--- src/rtl/fifo_param_if.sv ---
// ============================================================================
// Module      : fifo_param_if
// Description : Handshake/data bundle between a FIFO user and fifo_param.
// Revision    : 1.0 - initial release
// ============================================================================
`default_nettype none

interface fifo_param_if #(
  parameter int BUS_SIZE   = 5,
  parameter int ADDR_WIDTH = 3
);
  logic                  push;
  logic                  pop;
  logic [BUS_SIZE-1:0]   data_in;
  logic [ADDR_WIDTH-1:0] af_thr;
  logic [ADDR_WIDTH-1:0] ae_thr;
  logic [BUS_SIZE-1:0]   data_out;
  logic                  valid_out;
  logic [ADDR_WIDTH:0]   fill_count;
  logic                  full;
  logic                  empty;
  logic                  almost_full;
  logic                  almost_empty;
  logic                  error;

  modport master (
    output push, pop, data_in, af_thr, ae_thr,
    input  data_out, valid_out, fill_count, full, empty,
           almost_full, almost_empty, error
  );

  modport slave (
    input  push, pop, data_in, af_thr, ae_thr,
    output data_out, valid_out, fill_count, full, empty,
           almost_full, almost_empty, error
  );
endinterface

`default_nettype wire

--- src/rtl/fifo_param.sv ---
// ============================================================================
// Module      : fifo_param
// Description : Parametrised synchronous FIFO with occupancy count, threshold
//               flags and sticky overflow/underflow error.
// Revision    : 1.0 - initial release
// ============================================================================
`default_nettype none

module fifo_param #(
  parameter int BUS_SIZE   = 5,
  parameter int ADDR_WIDTH = 3
) (
  input  wire logic       clk,
  input  wire logic       reset_L,
  fifo_param_if.slave     bus
);

  localparam int                  MEM_LENGTH = 1 << ADDR_WIDTH;
  localparam logic [ADDR_WIDTH:0] c_DEPTH    = (ADDR_WIDTH + 1)'(MEM_LENGTH);

  logic [BUS_SIZE-1:0]   r_mem [MEM_LENGTH];
  logic [ADDR_WIDTH-1:0] r_wr_ptr;
  logic [ADDR_WIDTH-1:0] r_rd_ptr;
  logic [ADDR_WIDTH:0]   r_count;
  logic [BUS_SIZE-1:0]   r_data_out;
  logic                  r_valid;
  logic                  r_error;

  logic                  w_full;
  logic                  w_empty;
  logic                  w_pop_ok;
  logic                  w_push_ok;

  assign w_full    = (r_count == c_DEPTH);
  assign w_empty   = (r_count == '0);
  assign w_pop_ok  = bus.pop && !w_empty;
  // A full FIFO can still take a write when the same edge frees a slot.
  assign w_push_ok = bus.push && (!w_full || w_pop_ok);

  // Storage is deliberately left out of reset.
  always_ff @(posedge clk) begin
    if (w_push_ok) begin
      r_mem[r_wr_ptr] <= bus.data_in;
    end
  end

  always_ff @(posedge clk or negedge reset_L) begin
    if (!reset_L) begin
      r_wr_ptr   <= '0;
      r_rd_ptr   <= '0;
      r_count    <= '0;
      r_data_out <= '0;
      r_valid    <= 1'b0;
      r_error    <= 1'b0;
    end else begin
      r_valid <= w_pop_ok;
      if (w_push_ok) begin
        r_wr_ptr <= r_wr_ptr + 1'b1;
      end
      if (w_pop_ok) begin
        r_rd_ptr   <= r_rd_ptr + 1'b1;
        r_data_out <= r_mem[r_rd_ptr];
      end
      if (w_push_ok && !w_pop_ok) begin
        r_count <= r_count + 1'b1;
      end else if (w_pop_ok && !w_push_ok) begin
        r_count <= r_count - 1'b1;
      end
      if ((bus.push && !w_push_ok) || (bus.pop && !w_pop_ok)) begin
        r_error <= 1'b1;
      end
    end
  end

  assign bus.data_out     = r_data_out;
  assign bus.valid_out    = r_valid;
  assign bus.fill_count   = r_count;
  assign bus.full         = w_full;
  assign bus.empty        = w_empty;
  assign bus.almost_full  = (c_DEPTH - r_count) <= {1'b0, bus.af_thr};
  assign bus.almost_empty = r_count <= {1'b0, bus.ae_thr};
  assign bus.error        = r_error;

endmodule

`default_nettype wire

--- src/flat_wrapper.sv ---
// flat-port wrapper written by rule: the top's interface ports become plain ports
module fifo_param_flat 
#(
  parameter int BUS_SIZE   = 5,
  parameter int ADDR_WIDTH = 3
)
  (clk, reset_L, bus_push, bus_pop, bus_data_in, bus_af_thr, bus_ae_thr, bus_data_out, bus_valid_out, bus_fill_count, bus_full, bus_empty, bus_almost_full, bus_almost_empty, bus_error);
  fifo_param_if #(.BUS_SIZE(BUS_SIZE), .ADDR_WIDTH(ADDR_WIDTH)) bus_i ();
  input  wire logic clk;
  input  wire logic reset_L;
  input wire logic [$bits(bus_i.push)-1:0] bus_push;
  input wire logic [$bits(bus_i.pop)-1:0] bus_pop;
  input wire logic [$bits(bus_i.data_in)-1:0] bus_data_in;
  input wire logic [$bits(bus_i.af_thr)-1:0] bus_af_thr;
  input wire logic [$bits(bus_i.ae_thr)-1:0] bus_ae_thr;
  output wire logic [$bits(bus_i.data_out)-1:0] bus_data_out;
  output wire logic [$bits(bus_i.valid_out)-1:0] bus_valid_out;
  output wire logic [$bits(bus_i.fill_count)-1:0] bus_fill_count;
  output wire logic [$bits(bus_i.full)-1:0] bus_full;
  output wire logic [$bits(bus_i.empty)-1:0] bus_empty;
  output wire logic [$bits(bus_i.almost_full)-1:0] bus_almost_full;
  output wire logic [$bits(bus_i.almost_empty)-1:0] bus_almost_empty;
  output wire logic [$bits(bus_i.error)-1:0] bus_error;
  assign bus_i.push = bus_push;
  assign bus_i.pop = bus_pop;
  assign bus_i.data_in = bus_data_in;
  assign bus_i.af_thr = bus_af_thr;
  assign bus_i.ae_thr = bus_ae_thr;
  assign bus_data_out = bus_i.data_out;
  assign bus_valid_out = bus_i.valid_out;
  assign bus_fill_count = bus_i.fill_count;
  assign bus_full = bus_i.full;
  assign bus_empty = bus_i.empty;
  assign bus_almost_full = bus_i.almost_full;
  assign bus_almost_empty = bus_i.almost_empty;
  assign bus_error = bus_i.error;
  fifo_param #(.BUS_SIZE(BUS_SIZE), .ADDR_WIDTH(ADDR_WIDTH)) u_core (.clk(clk), .reset_L(reset_L), .bus(bus_i));
endmodule
--- config.mk ---
export PLATFORM = asap7
export DESIGN_NAME = fifo_param_flat
export DESIGN_NICKNAME = d
export VERILOG_FILES = /design/src/rtl/fifo_param_if.sv /design/src/rtl/fifo_param.sv /design/src/flat_wrapper.sv
export SDC_FILE = /design/constraint.sdc
export NUM_CORES = 1
export LEC_CHECK = 0
export ABC_CLOCK_PERIOD_IN_PS = 485
export BUFFER_PORTS_ARGS = -buffer_cell BUFx2_ASAP7_75t_R
export CAP_MARGIN = 20
export CORE_ASPECT_RATIO = 1.75
export CORE_MARGIN = 1.2
export CORE_UTILIZATION = 60
export CORNER = WC
export DETAILED_ROUTE_END_ITERATION = 8
export PLACE_DENSITY = 0.8
export REMOVE_ABC_BUFFERS = 1
export SLEW_MARGIN = 20
export SYNTH_ARGS = -nofsm -noshare
export SYNTH_HDL_FRONTEND = slang
export SYNTH_SLANG_ARGS = --single-unit
--- constraint.sdc ---
# times in ps, capacitances in fF
create_clock -name clk -period 485 [get_ports clk]
set_clock_uncertainty 5 [all_clocks]
set_input_delay 97 -clock clk [delete_from_list [all_inputs] [get_ports clk]]
set_output_delay 97 -clock clk [all_outputs]
set_load 5 [all_outputs]
==> results of run 1 <==
[cells in the mapped netlist, types with 5 or more instances]
library cell / n
OA31x2: 5
AND2x2: 10
AO22x1: 7
AOI21x1: 6
BUFx2: 7
AO21x1: 39
OA211x2: 8
OA21x2: 16
NAND2x1: 24
AO21x2: 16
DFFASRHQNx1: 17
DFFHQNx1: 40
AND3x1: 26
INVx1: 44
NOR2x1: 22
[cells by family (layout without fill, tap and decap cells)]
group,count (synthesis),in the layout,share of synthesized area [%]
simple gates,100,100,21.29
flops,57,57,41.06
compound gates,104,104,25.92
xor+xnor,4,4,1.488
other cells,1,17,0.09917
fa+ha+maj,3,3,1.058
buf+inv,62,102,9.091
[layout by cell type, fill, tap and decap left out, types with 2 or more instances in the layout]
cell type and count:
BUFx2 37, AOI21x1 6, TIEHIx1 17, AND2x2 8, NAND2x1 24, AND2x4 2
OA31x2 5, OA21x2 16, OAI21x1 4, BUFx10 2, AO21x1 39, NAND2x2 3
OR3x1 3, BUFx4 9, NOR2x1 22, DFFHQNx1 40, DFFASRHQNx1 17, AND4x1 2
AO21x2 16, MAJx2 2, XNOR2x2 2, BUFx3 8, AO22x1 7, AND3x1 26
OR2x2 4, OA211x2 8, AND4x2 2, INVx1 43
[cell type report]
cell class	instances	area, um^2
Multi-Input combinational cell	211	22.06
Fill cell	406	20.94
Sequential cell	57	18.11
Timing Repair Buffer	42	3.251
Tap cell	82	2.391
Inverter	44	1.939
Clock buffer	15	1.618
Tie cell	17	0.7436
Clock inverter	1	0.08748
[worst reg2reg max path, stage delays in order, from the launching register on]
cell and delay [ps]:
DFFASRHQNx1 118, BUFx2 52, NAND3x2 33, OA211x2 103
BUFx3 69, AND3x1 40, AO21x2 25
[path summary, 6_finish.rpt]
path                                          start                  to  depth (start not counted)
min in group clk                     bus_data_in[3]  u_core.r_mem[7][3]                          2
max reg2reg                u_core.bus.fill_count[0]  u_core.r_mem[5][0]                          6
min                                         reset_L  u_core.r_wr_ptr[1]                          1
max                        u_core.bus.fill_count[0]    bus_almost_empty                          5
min reg2reg                      u_core.r_mem[2][2]  u_core.r_mem[2][2]                          2
max in group asynchronous                   reset_L  u_core.r_rd_ptr[2]                          1
[power breakdown]
part | leakage [nW] | total (W) | switching, W | internal (W)
Sequential | 165 | 0.000237 | 0.0000339 | 0.000203
Clock | 28.5 | 0.0000836 | 0.0000372 | 0.0000464
Combinational | 316 | 0.000325 | 0.000168 | 0.000157
[metal layers]
layer  global-route usage [%]  vias to the layer above
M7                          0                        -
M6                          0                        0
M5                      2.973                        0
M4                      2.727                       25
M3                      17.97                      125
M2                      15.62                     1572
M1                          -                     1186
[through the flow]
step	instances	area (um^2)	total power [W]	setup WS (ps)
after floorplan	329	42.72	0.0005036	-14.44
after global placement	449	47.91	0.0005528	39.31
after detailed placement	449	47.91	0.0005561	30.49
after CTS	469	50.07	0.0006463	-21.64
after global routing	469	50.20	0.0006709	-30.07
final	469	50.20	0.0006458	-18.50
[repair_timing]
item | in CTS | in global routing
pin swaps | 1 | 1
resized for setup | 6 | 6
setup buffers | 4 | 0
setup endpoints to repair | 4 | 3
[sequential cells by signal, summed over array words and instances (netlist names)]
name	count
u_core.r_rd_ptr	3
u_core.bus.error	1
u_core.bus.data_out	5
u_core.r_mem	40
u_core.bus.fill_count	4
u_core.r_wr_ptr	3
u_core.bus.valid_out	1
==> flow_metrics.env, run 1 <==
export IMPL_max_clock_freq_mhz=1986
export IMPL_arrival_ps=402
export IMPL_routed_wl_um=758
export IMPL_crit_type="reg2out"
export IMPL_ys_flop_type="DFFHQNx1"
export IMPL_synthTopCellsByArea="DFFHQNx1 26%, DFFASRHQNx1 15%, AO21x1 7.7%, AND3x1 5.2%, NAND2x1 4.8%"
export IMPL_drt_iter0_markers=74
export IMPL_yosysTopAreaCellShare_pct=26.45
export IMPL_min_path_type="in2async"
export IMPL_crit_chain="OR2x2, MAJx2, MAJx2, AND2x4, BUFx6f"
export IMPL_routed_top_layer="M5"
export IMPL_io_pins=30
export IMPL_route_detailed_wl_per_inst_um=1.616
export IMPL_synth_area_um2=44.11
export IMPL_hold_viol=0
export IMPL_coreArea_um2=71.14
export IMPL_worst_pin_slew_ps=194.5
export IMPL_finalSetupTns_ps=-32.17
export IMPL_dieArea_um2=122.0
export IMPL_viasPerCell=6.200
export IMPL_grt_ovfl_total=0
export IMPL_grt_max_degree=44
export IMPL_slew_headroom_pct=39.23
export IMPL_finalSetupViolCount=2
export IMPL_yosysTopAreaCell="DFFHQNx1"
export IMPL_yosysSeqAreaShare_pct=41.06
export IMPL_clk_pin_slew_worst_paths_ps=29
export IMPL_pwr_density_cell_nw_per_um2=12860
export IMPL_track_usage_pct=8.116
export IMPL_vdd_ir_drop_max_mv=3.942
export IMPL_hpwl_um=577.2
export IMPL_rsz0062_at_grt="true"
export IMPL_wl_m2_um=267
export IMPL_drc=0
export IMPL_path_buf_inv=1
export IMPL_leakage_nw=509.3
export IMPL_yosysUniqueCellTypes=38
export IMPL_vias=2908
export IMPL_nets=398
export IMPL_cts_sinks=57
export IMPL_grt_pass1_wl_um=1261
export IMPL_rows=41
export IMPL_drt_pass1_iterations=4
export IMPL_cts_inserted_buffers=9
export IMPL_cp_required_ps=383
export IMPL_cts_buffer_depth=2
export IMPL_cp_max_fo=5
export IMPL_outcome="finished with violations"
export IMPL_drive_above_1_share_pct=34.37
export IMPL_start_kind="register"
export IMPL_gp_congestion=0.5500
export IMPL_holdBufCountCts=0
export IMPL_fp_dieW_um=8.881
export IMPL_htreeDepth=3
export IMPL_wl_m3_um=414
export IMPL_clockRootBuffer="BUFx4"
export IMPL_yosysWarnings=1
export IMPL_min_period_over_period_pct=103.8
export IMPL_start_util_pct=62.00
export IMPL_min_period_ps=503.5
export IMPL_r2r_slack_ps=21
export IMPL_grt_pass1_vias=2774
export IMPL_cts_tree="done"
export IMPL_antenna_cells=0
export IMPL_avgSynthCellArea_um2=0.1332
export IMPL_antenna_left=0
export IMPL_violations="setup timing"
export IMPL_slew_violations=0
export IMPL_fin_ws_ps=-18.50
export IMPL_async_flop_share_pct=29.82
export IMPL_area_delta_synth_final_pct=13.82
export IMPL_hold_ws_ps=13.55
export IMPL_clock_latency_ps=88
export IMPL_finalCoreUtilization_pct=70.57
export IMPL_io_buffers=29
export IMPL_die_y_um=13.74
export IMPL_synth_seq_cells=57
export IMPL_cap_violations=0
export IMPL_synthCells=331
export IMPL_wl_m4_um=52
export IMPL_path_common_cell="MAJx2"
export IMPL_crit_family="flip-flops"
export IMPL_slowest_stage="DFFASRHQNx1"
export IMPL_critPathMaxStageDelay_ps=118
export IMPL_end_kind="primary output"
(Power assumes the default switching activity.)
==> run 2, diff against run 1 <==
- CORE_ASPECT_RATIO: 1.75 -> 0.5
==> run 2 against run 1 <==
Effect of this change: the run still ends with setup timing unresolved; core utilization grew 3.2 points; global-route usage grew 0.45 points; maximum frequency shrank 2.0%; worst hold slack lost 3.0 ps; non-clock buffer count grew 3.
==> flow_metrics.env, run 2 (synthesized netlist as in run 1, its figures left out) <==
export IMPL_outcome="finished with violations"
export IMPL_reg2reg_from="u_core.bus.fill_count[1]"
export IMPL_start_kind="register"
export IMPL_die_y_um=8.462
export IMPL_slowest_stage="DFFASRHQNx1"
export IMPL_coreArea_um2=68.28
export IMPL_cap_violations=0
export IMPL_mostFrequentLayoutCells="43 x INVx1, 40 x DFFHQNx1, 39 x AO21x1"
export IMPL_crit_type="reg2out"
export IMPL_min_period_ps=513.6
export IMPL_leakage_nw=540.0
export IMPL_r2r_end="u_core.bus.fill_count[2]"
export IMPL_vdd_ir_drop_max_mv=5.454
export IMPL_min_period_over_period_pct=105.9
export IMPL_multi_input_area_um2=22.00
export IMPL_end_kind="primary output"
export IMPL_io_pins=30
export IMPL_vias=2997
export IMPL_cp_required_ps=383
export IMPL_viasPerCell=6.938
export IMPL_fp_dieW_um=14.52
export IMPL_rsz0062_at_grt="true"
export IMPL_finalSetupTns_ps=-49.55
export IMPL_nets=401
export IMPL_crit_chain="BUFx6f, OR2x2, MAJx2, MAJx2, AND2x4, BUFx6f"
export IMPL_layout_commonest_cell="INVx1"
export IMPL_worst_pin_slew_ps=164.8
export IMPL_area_delta_synth_final_pct=14.15
export IMPL_track_usage_pct=8.564
export IMPL_critical_path_endpoint="bus_almost_empty"
export IMPL_largest_reg_flops=40
export IMPL_cts_buffer_depth=2
export IMPL_route_detailed_wl_per_inst_um=1.887
export IMPL_cp_max_fo=2
export IMPL_r2r_slack_ps=9
export IMPL_gp_congestion=0.5680
export IMPL_pwr_density_cell_nw_per_um2=13840
export IMPL_clock_latency_ps=90
export IMPL_rows=21
export IMPL_dieArea_um2=122.9
export IMPL_drt_pass1_iterations=4
export IMPL_drc=0
export IMPL_slew_violations=0
export IMPL_fin_ws_ps=-28.62
export IMPL_clockRootBuffer="BUFx4"
export IMPL_top_register="u_core.r_mem"
export IMPL_fill_cells=353
export IMPL_pre_cts_slack_ps=7.361
export IMPL_htreeDepth=3
export IMPL_min_path_type="in2async"
export IMPL_hpwl_um=573.5
export IMPL_max_clock_freq_mhz=1947
export IMPL_holdBufCountCts=0
export IMPL_finalSetupViolCount=2
export IMPL_violations="setup timing"
export IMPL_drt_iter0_markers=68
export IMPL_antenna_cells=0
export IMPL_cts_tree="done"
export IMPL_slew_headroom_pct=48.51
export IMPL_cts_inserted_buffers=9
export IMPL_register_area_um2=18.11
export IMPL_hold_viol=0
export IMPL_critPathMaxStageDelay_ps=105
export IMPL_startpoint="u_core.bus.fill_count[0]"
export IMPL_grt_pass1_wl_um=1319
export IMPL_cts_sinks=57
export IMPL_grt_max_degree=44
export IMPL_antenna_left=0
export IMPL_drive_above_1_share_pct=34.87
export IMPL_ff2ff_path_depth=9
export IMPL_start_util_pct=64.60
export IMPL_grt_pass1_vias=2721
export IMPL_io_buffers=29
export IMPL_grt_ovfl_total=0
export IMPL_arrival_ps=412
export IMPL_routed_wl_um=815
export IMPL_clk_pin_slew_worst_paths_ps=33
run 2: cell types whose count changed in the layout (fill, tap and decap cells not counted), moves of 2 or more:
cell    delta
BUFx10     -2
BUFx2      -2
BUFx24     +3
BUFx3      -3
BUFx4f     +3
BUFx6f     +2
INVx5      +2
run 2: worst min path at each step:
stage,start,end,slack [ps],cells after the start
after floorplan,reset_L,u_core.bus.data_out[0],64,0
after global placement,u_core.r_mem[1][4],u_core.r_mem[1][4],92,2
after detailed placement,u_core.r_mem[1][4],u_core.r_mem[1][4],92,2
after CTS,reset_L,u_core.bus.valid_out,11,1
after global routing,reset_L,u_core.bus.data_out[2],10,1
final,reset_L,u_core.bus.error,11,1
run 2: critical path: cells and delay by family, from the launching register on:
family	cells	cell delay, ps
buffers and inverters	2	65
and+or+nand+nor	2	65
adders and majority gates	2	86
DFF	1	105
run 2: layout make-up:
type	count	share of cell area, %
sequential	57	35.97
tap	42	2.433
timing repair buffer	45	7.269
clock buffer	14	4.894
clock inverter	2	0.4054
multi-input combinational	211	43.70
inverter	44	3.852
tie	17	1.477
run 2: repair_timing:
action,CTS,global route
setup endpoints to repair,4,5
pin swaps,0,1
gates cloned,0,0
gates resized for setup,5,5
setup buffers,7,2
run 2: through the flow:
step,cells,hold slack (ps),cell area [um^2],power [W],util [%]
floorplan,329,63.75,42.72,0.0005036,-
global placement,407,91.55,46.76,0.0005525,68.48
detailed placement,407,91.53,46.76,0.0005580,68.48
CTS,430,10.63,50.07,0.0006923,73.33
global route,432,9.922,50.34,0.0007210,73.73
finish,432,10.51,50.34,0.0006970,73.73
run 2: routing by layer:
metal  vias up  wire [um]  GRT usage [%]
M5           0         14          1.865
M4          16         96          2.995
M7           -          0              0
M1        1192          -              -
M2        1605        321          20.81
M3         184        382          16.13
M6           0          0              0
run 2: where the power goes:
group	internal (W)	leakage, nW	total [W]	switching (W)
clock	0.0000824	51.9	0.000126	0.0000440
sequential	0.000202	165	0.000238	0.0000350
combinational	0.000161	323	0.000333	0.000172
total	0.000446	540	0.000697	0.000251
==> run 3, diff against run 2 <==
- BUFFER_PORTS_ARGS: -buffer_cell BUFx2_ASAP7_75t_R -> not set
- CORE_MARGIN: 1.2 -> 2
- DONT_BUFFER_PORTS: not set -> 1
- PLACE_DENSITY: 0.8 -> 0.76
==> run 3 against run 2 <==
Effect of this change: non-clock buffer count decreased by 21; worst hold slack got worse by 1.6 ps; via count increased by 0.53%; the run still ends with setup timing unresolved; clock power decreased by 32%; sequential cell count unchanged; final cell count decreased by 4.9%; sequential share of layout area increased by 1.8 points; critical endpoint unchanged; critical path depth decreased by 1; power decreased by 7.3%; wire length increased by 1.3%; core utilization decreased by 3.5 points.
==> flow_metrics.env, run 3 (synthesized netlist as in run 1, its figures left out) <==
export IMPL_drt_iter0_markers=130
export IMPL_hold_ws_ps=8.943
export IMPL_coreArea_um2=68.28
export IMPL_route_detailed_wl_per_inst_um=2.010
export IMPL_drc=0
export IMPL_outcome="finished with violations"
export IMPL_total_power_w=0.0006463
export IMPL_r2r_slack_ps=9
export IMPL_vdd_ir_drop_max_mv=5.045
export IMPL_cap_violations=0
export IMPL_arrival_ps=388
export IMPL_min_path_type="in2reg"
export IMPL_antenna_cells=0
export IMPL_intPower_w=0.0004040
export IMPL_layout_commonest_cell="INVx1"
export IMPL_cts_tree="done"
export IMPL_finalCoreUtilization_pct=70.21
export IMPL_drive_above_1_share_pct=31.44
export IMPL_reg2reg_from="u_core.bus.fill_count[0]"
export IMPL_hpwl_um=603.7
export IMPL_start_kind="register"
export IMPL_power_frac_seq_pct=37.5
export IMPL_grt_max_degree=18
export IMPL_start_util_pct=64.60
export IMPL_routed_top_layer="M5"
export IMPL_grt_pass1_wl_um=1309
export IMPL_clock_latency_ps=90
export IMPL_cts_inserted_buffers=9
export IMPL_r2r_end="u_core.bus.fill_count[2]"
export IMPL_dieArea_um2=162.2
export IMPL_min_to="u_core.r_mem[7][1]"
export IMPL_rsz0062_at_grt="true"
export IMPL_io_buffers=0
export IMPL_rows=21
export IMPL_slew_violations=0
export IMPL_switching_share_pct=37.42
export IMPL_cp_required_ps=383
export IMPL_cts_buffer_depth=2
export IMPL_power_switching_w=0.0002418
export IMPL_min_delay_start="bus_data_in[1]"
export IMPL_ff2ff_path_depth=9
export IMPL_fin_cells=411
export IMPL_io_pins=30
export IMPL_routed_wl_um=826
export IMPL_leakage_nw=497.2
export IMPL_fp_dieW_um=16.12
export IMPL_grt_pass1_vias=2661
export IMPL_die_y_um=10.06
export IMPL_finalSetupViolCount=2
export IMPL_end_kind="primary output"
export IMPL_crit_type="reg2out"
export IMPL_wl_m3_um=365
export IMPL_comb_power_share_pct=49.3
export IMPL_clock_power_share_pct=13.2
export IMPL_largest_reg_flops=40
export IMPL_vias=3013
export IMPL_violations="setup timing"
export IMPL_viasPerCell=7.331
export IMPL_wl_m4_um=127
export IMPL_slew_headroom_pct=40.30
export IMPL_grt_ovfl_total=0
export IMPL_cp_max_fo=3
export IMPL_min_period_over_period_pct=101.1
export IMPL_drt_pass1_iterations=3
export IMPL_nets=380
export IMPL_cts_sinks=57
export IMPL_dp_cells=386
export IMPL_clockRootBuffer="BUFx4"
export IMPL_wl_m2_um=319
export IMPL_top_register="u_core.r_mem"
export IMPL_htreeDepth=3
export IMPL_startpoint="u_core.bus.fill_count[0]"
export IMPL_fin_ws_ps=-5.346
export IMPL_clk_pin_slew_worst_paths_ps=31
export IMPL_mostFrequentLayoutCells="43 x INVx1, 40 x DFFHQNx1, 38 x AO21x1"
export IMPL_worst_pin_slew_ps=191.0
export IMPL_max_clock_freq_mhz=2039
export IMPL_pwr_density_cell_nw_per_um2=13480
export IMPL_finalSetupTns_ps=-6.688
export IMPL_antenna_left=0
export IMPL_gp_congestion=0.5592
export IMPL_hold_viol=0
export IMPL_min_period_ps=490.3
export IMPL_area_delta_synth_final_pct=8.693
export IMPL_holdPathStages=1
export IMPL_track_usage_pct=6.390
run 3: routing by layer:
metal	GRT usage [%]	up-vias
M1	-	1150
M2	14.61	1643
M3	11.48	203
M4	3.674	17
M5	1.500	0
M6	0	0
M7	0	-
run 3: layout make-up:
type	count	area (um^2)
Clock buffer	15	1.662
Clock inverter	1	0.07290
Fill cell	381	20.34
Inverter	44	1.939
Multi-Input combinational cell	211	22.07
Sequential cell	57	18.11
Tap cell	42	1.225
Tie cell	17	0.7436
Timing Repair Buffer	24	2.114
run 3: worst max path at each step:
stage,to,cells past startpoint
global route,bus_almost_empty,5
finish,bus_almost_empty,5
CTS,bus_almost_full,5
detailed placement,u_core.bus.fill_count[2],8
floorplan,u_core.bus.data_out[3],3
global placement,u_core.bus.fill_count[2],8
run 3: repair_timing:
item,4_1_cts,5_1_grt
gates resized for setup,4,2
setup endpoints to repair,3,4
endpoints found under the hold margin,17,0
hold buffers,1,0
pin swaps,0,1
setup buffers,5,3
run 3: power by group through the flow:
stage | Sequential, W | Combinational, W | Clock (W)
5_1_grt | 0.000245 | 0.000334 | 0.0000904
3_5_place_dp | 0.000248 | 0.000302 | 0
2_1_floorplan | 0.000259 | 0.000245 | 0
6_report | 0.000242 | 0.000319 | 0.0000855
4_1_cts | 0.000242 | 0.000316 | 0.0000860
3_3_place_gp | 0.000247 | 0.000298 | 0
run 3: critical path: stages (launching register included):
cell	delay [ps]
DFFASRHQNx1	99
BUFx3	42
OR2x2	37
MAJx2	42
MAJx2	43
AND2x4	35
run 3: stage by stage:
| stage | area (um^2) | setup slack (ps) |
|---|---|---|
| 3_5_place_dp | 45.27 | 14.92 |
| 3_3_place_gp | 45.27 | 23.31 |
| 4_1_cts | 47.69 | -4.598 |
| 5_1_grt | 47.94 | -19.24 |
| 6_report | 47.94 | -5.346 |
| 2_1_floorplan | 42.72 | -14.44 |
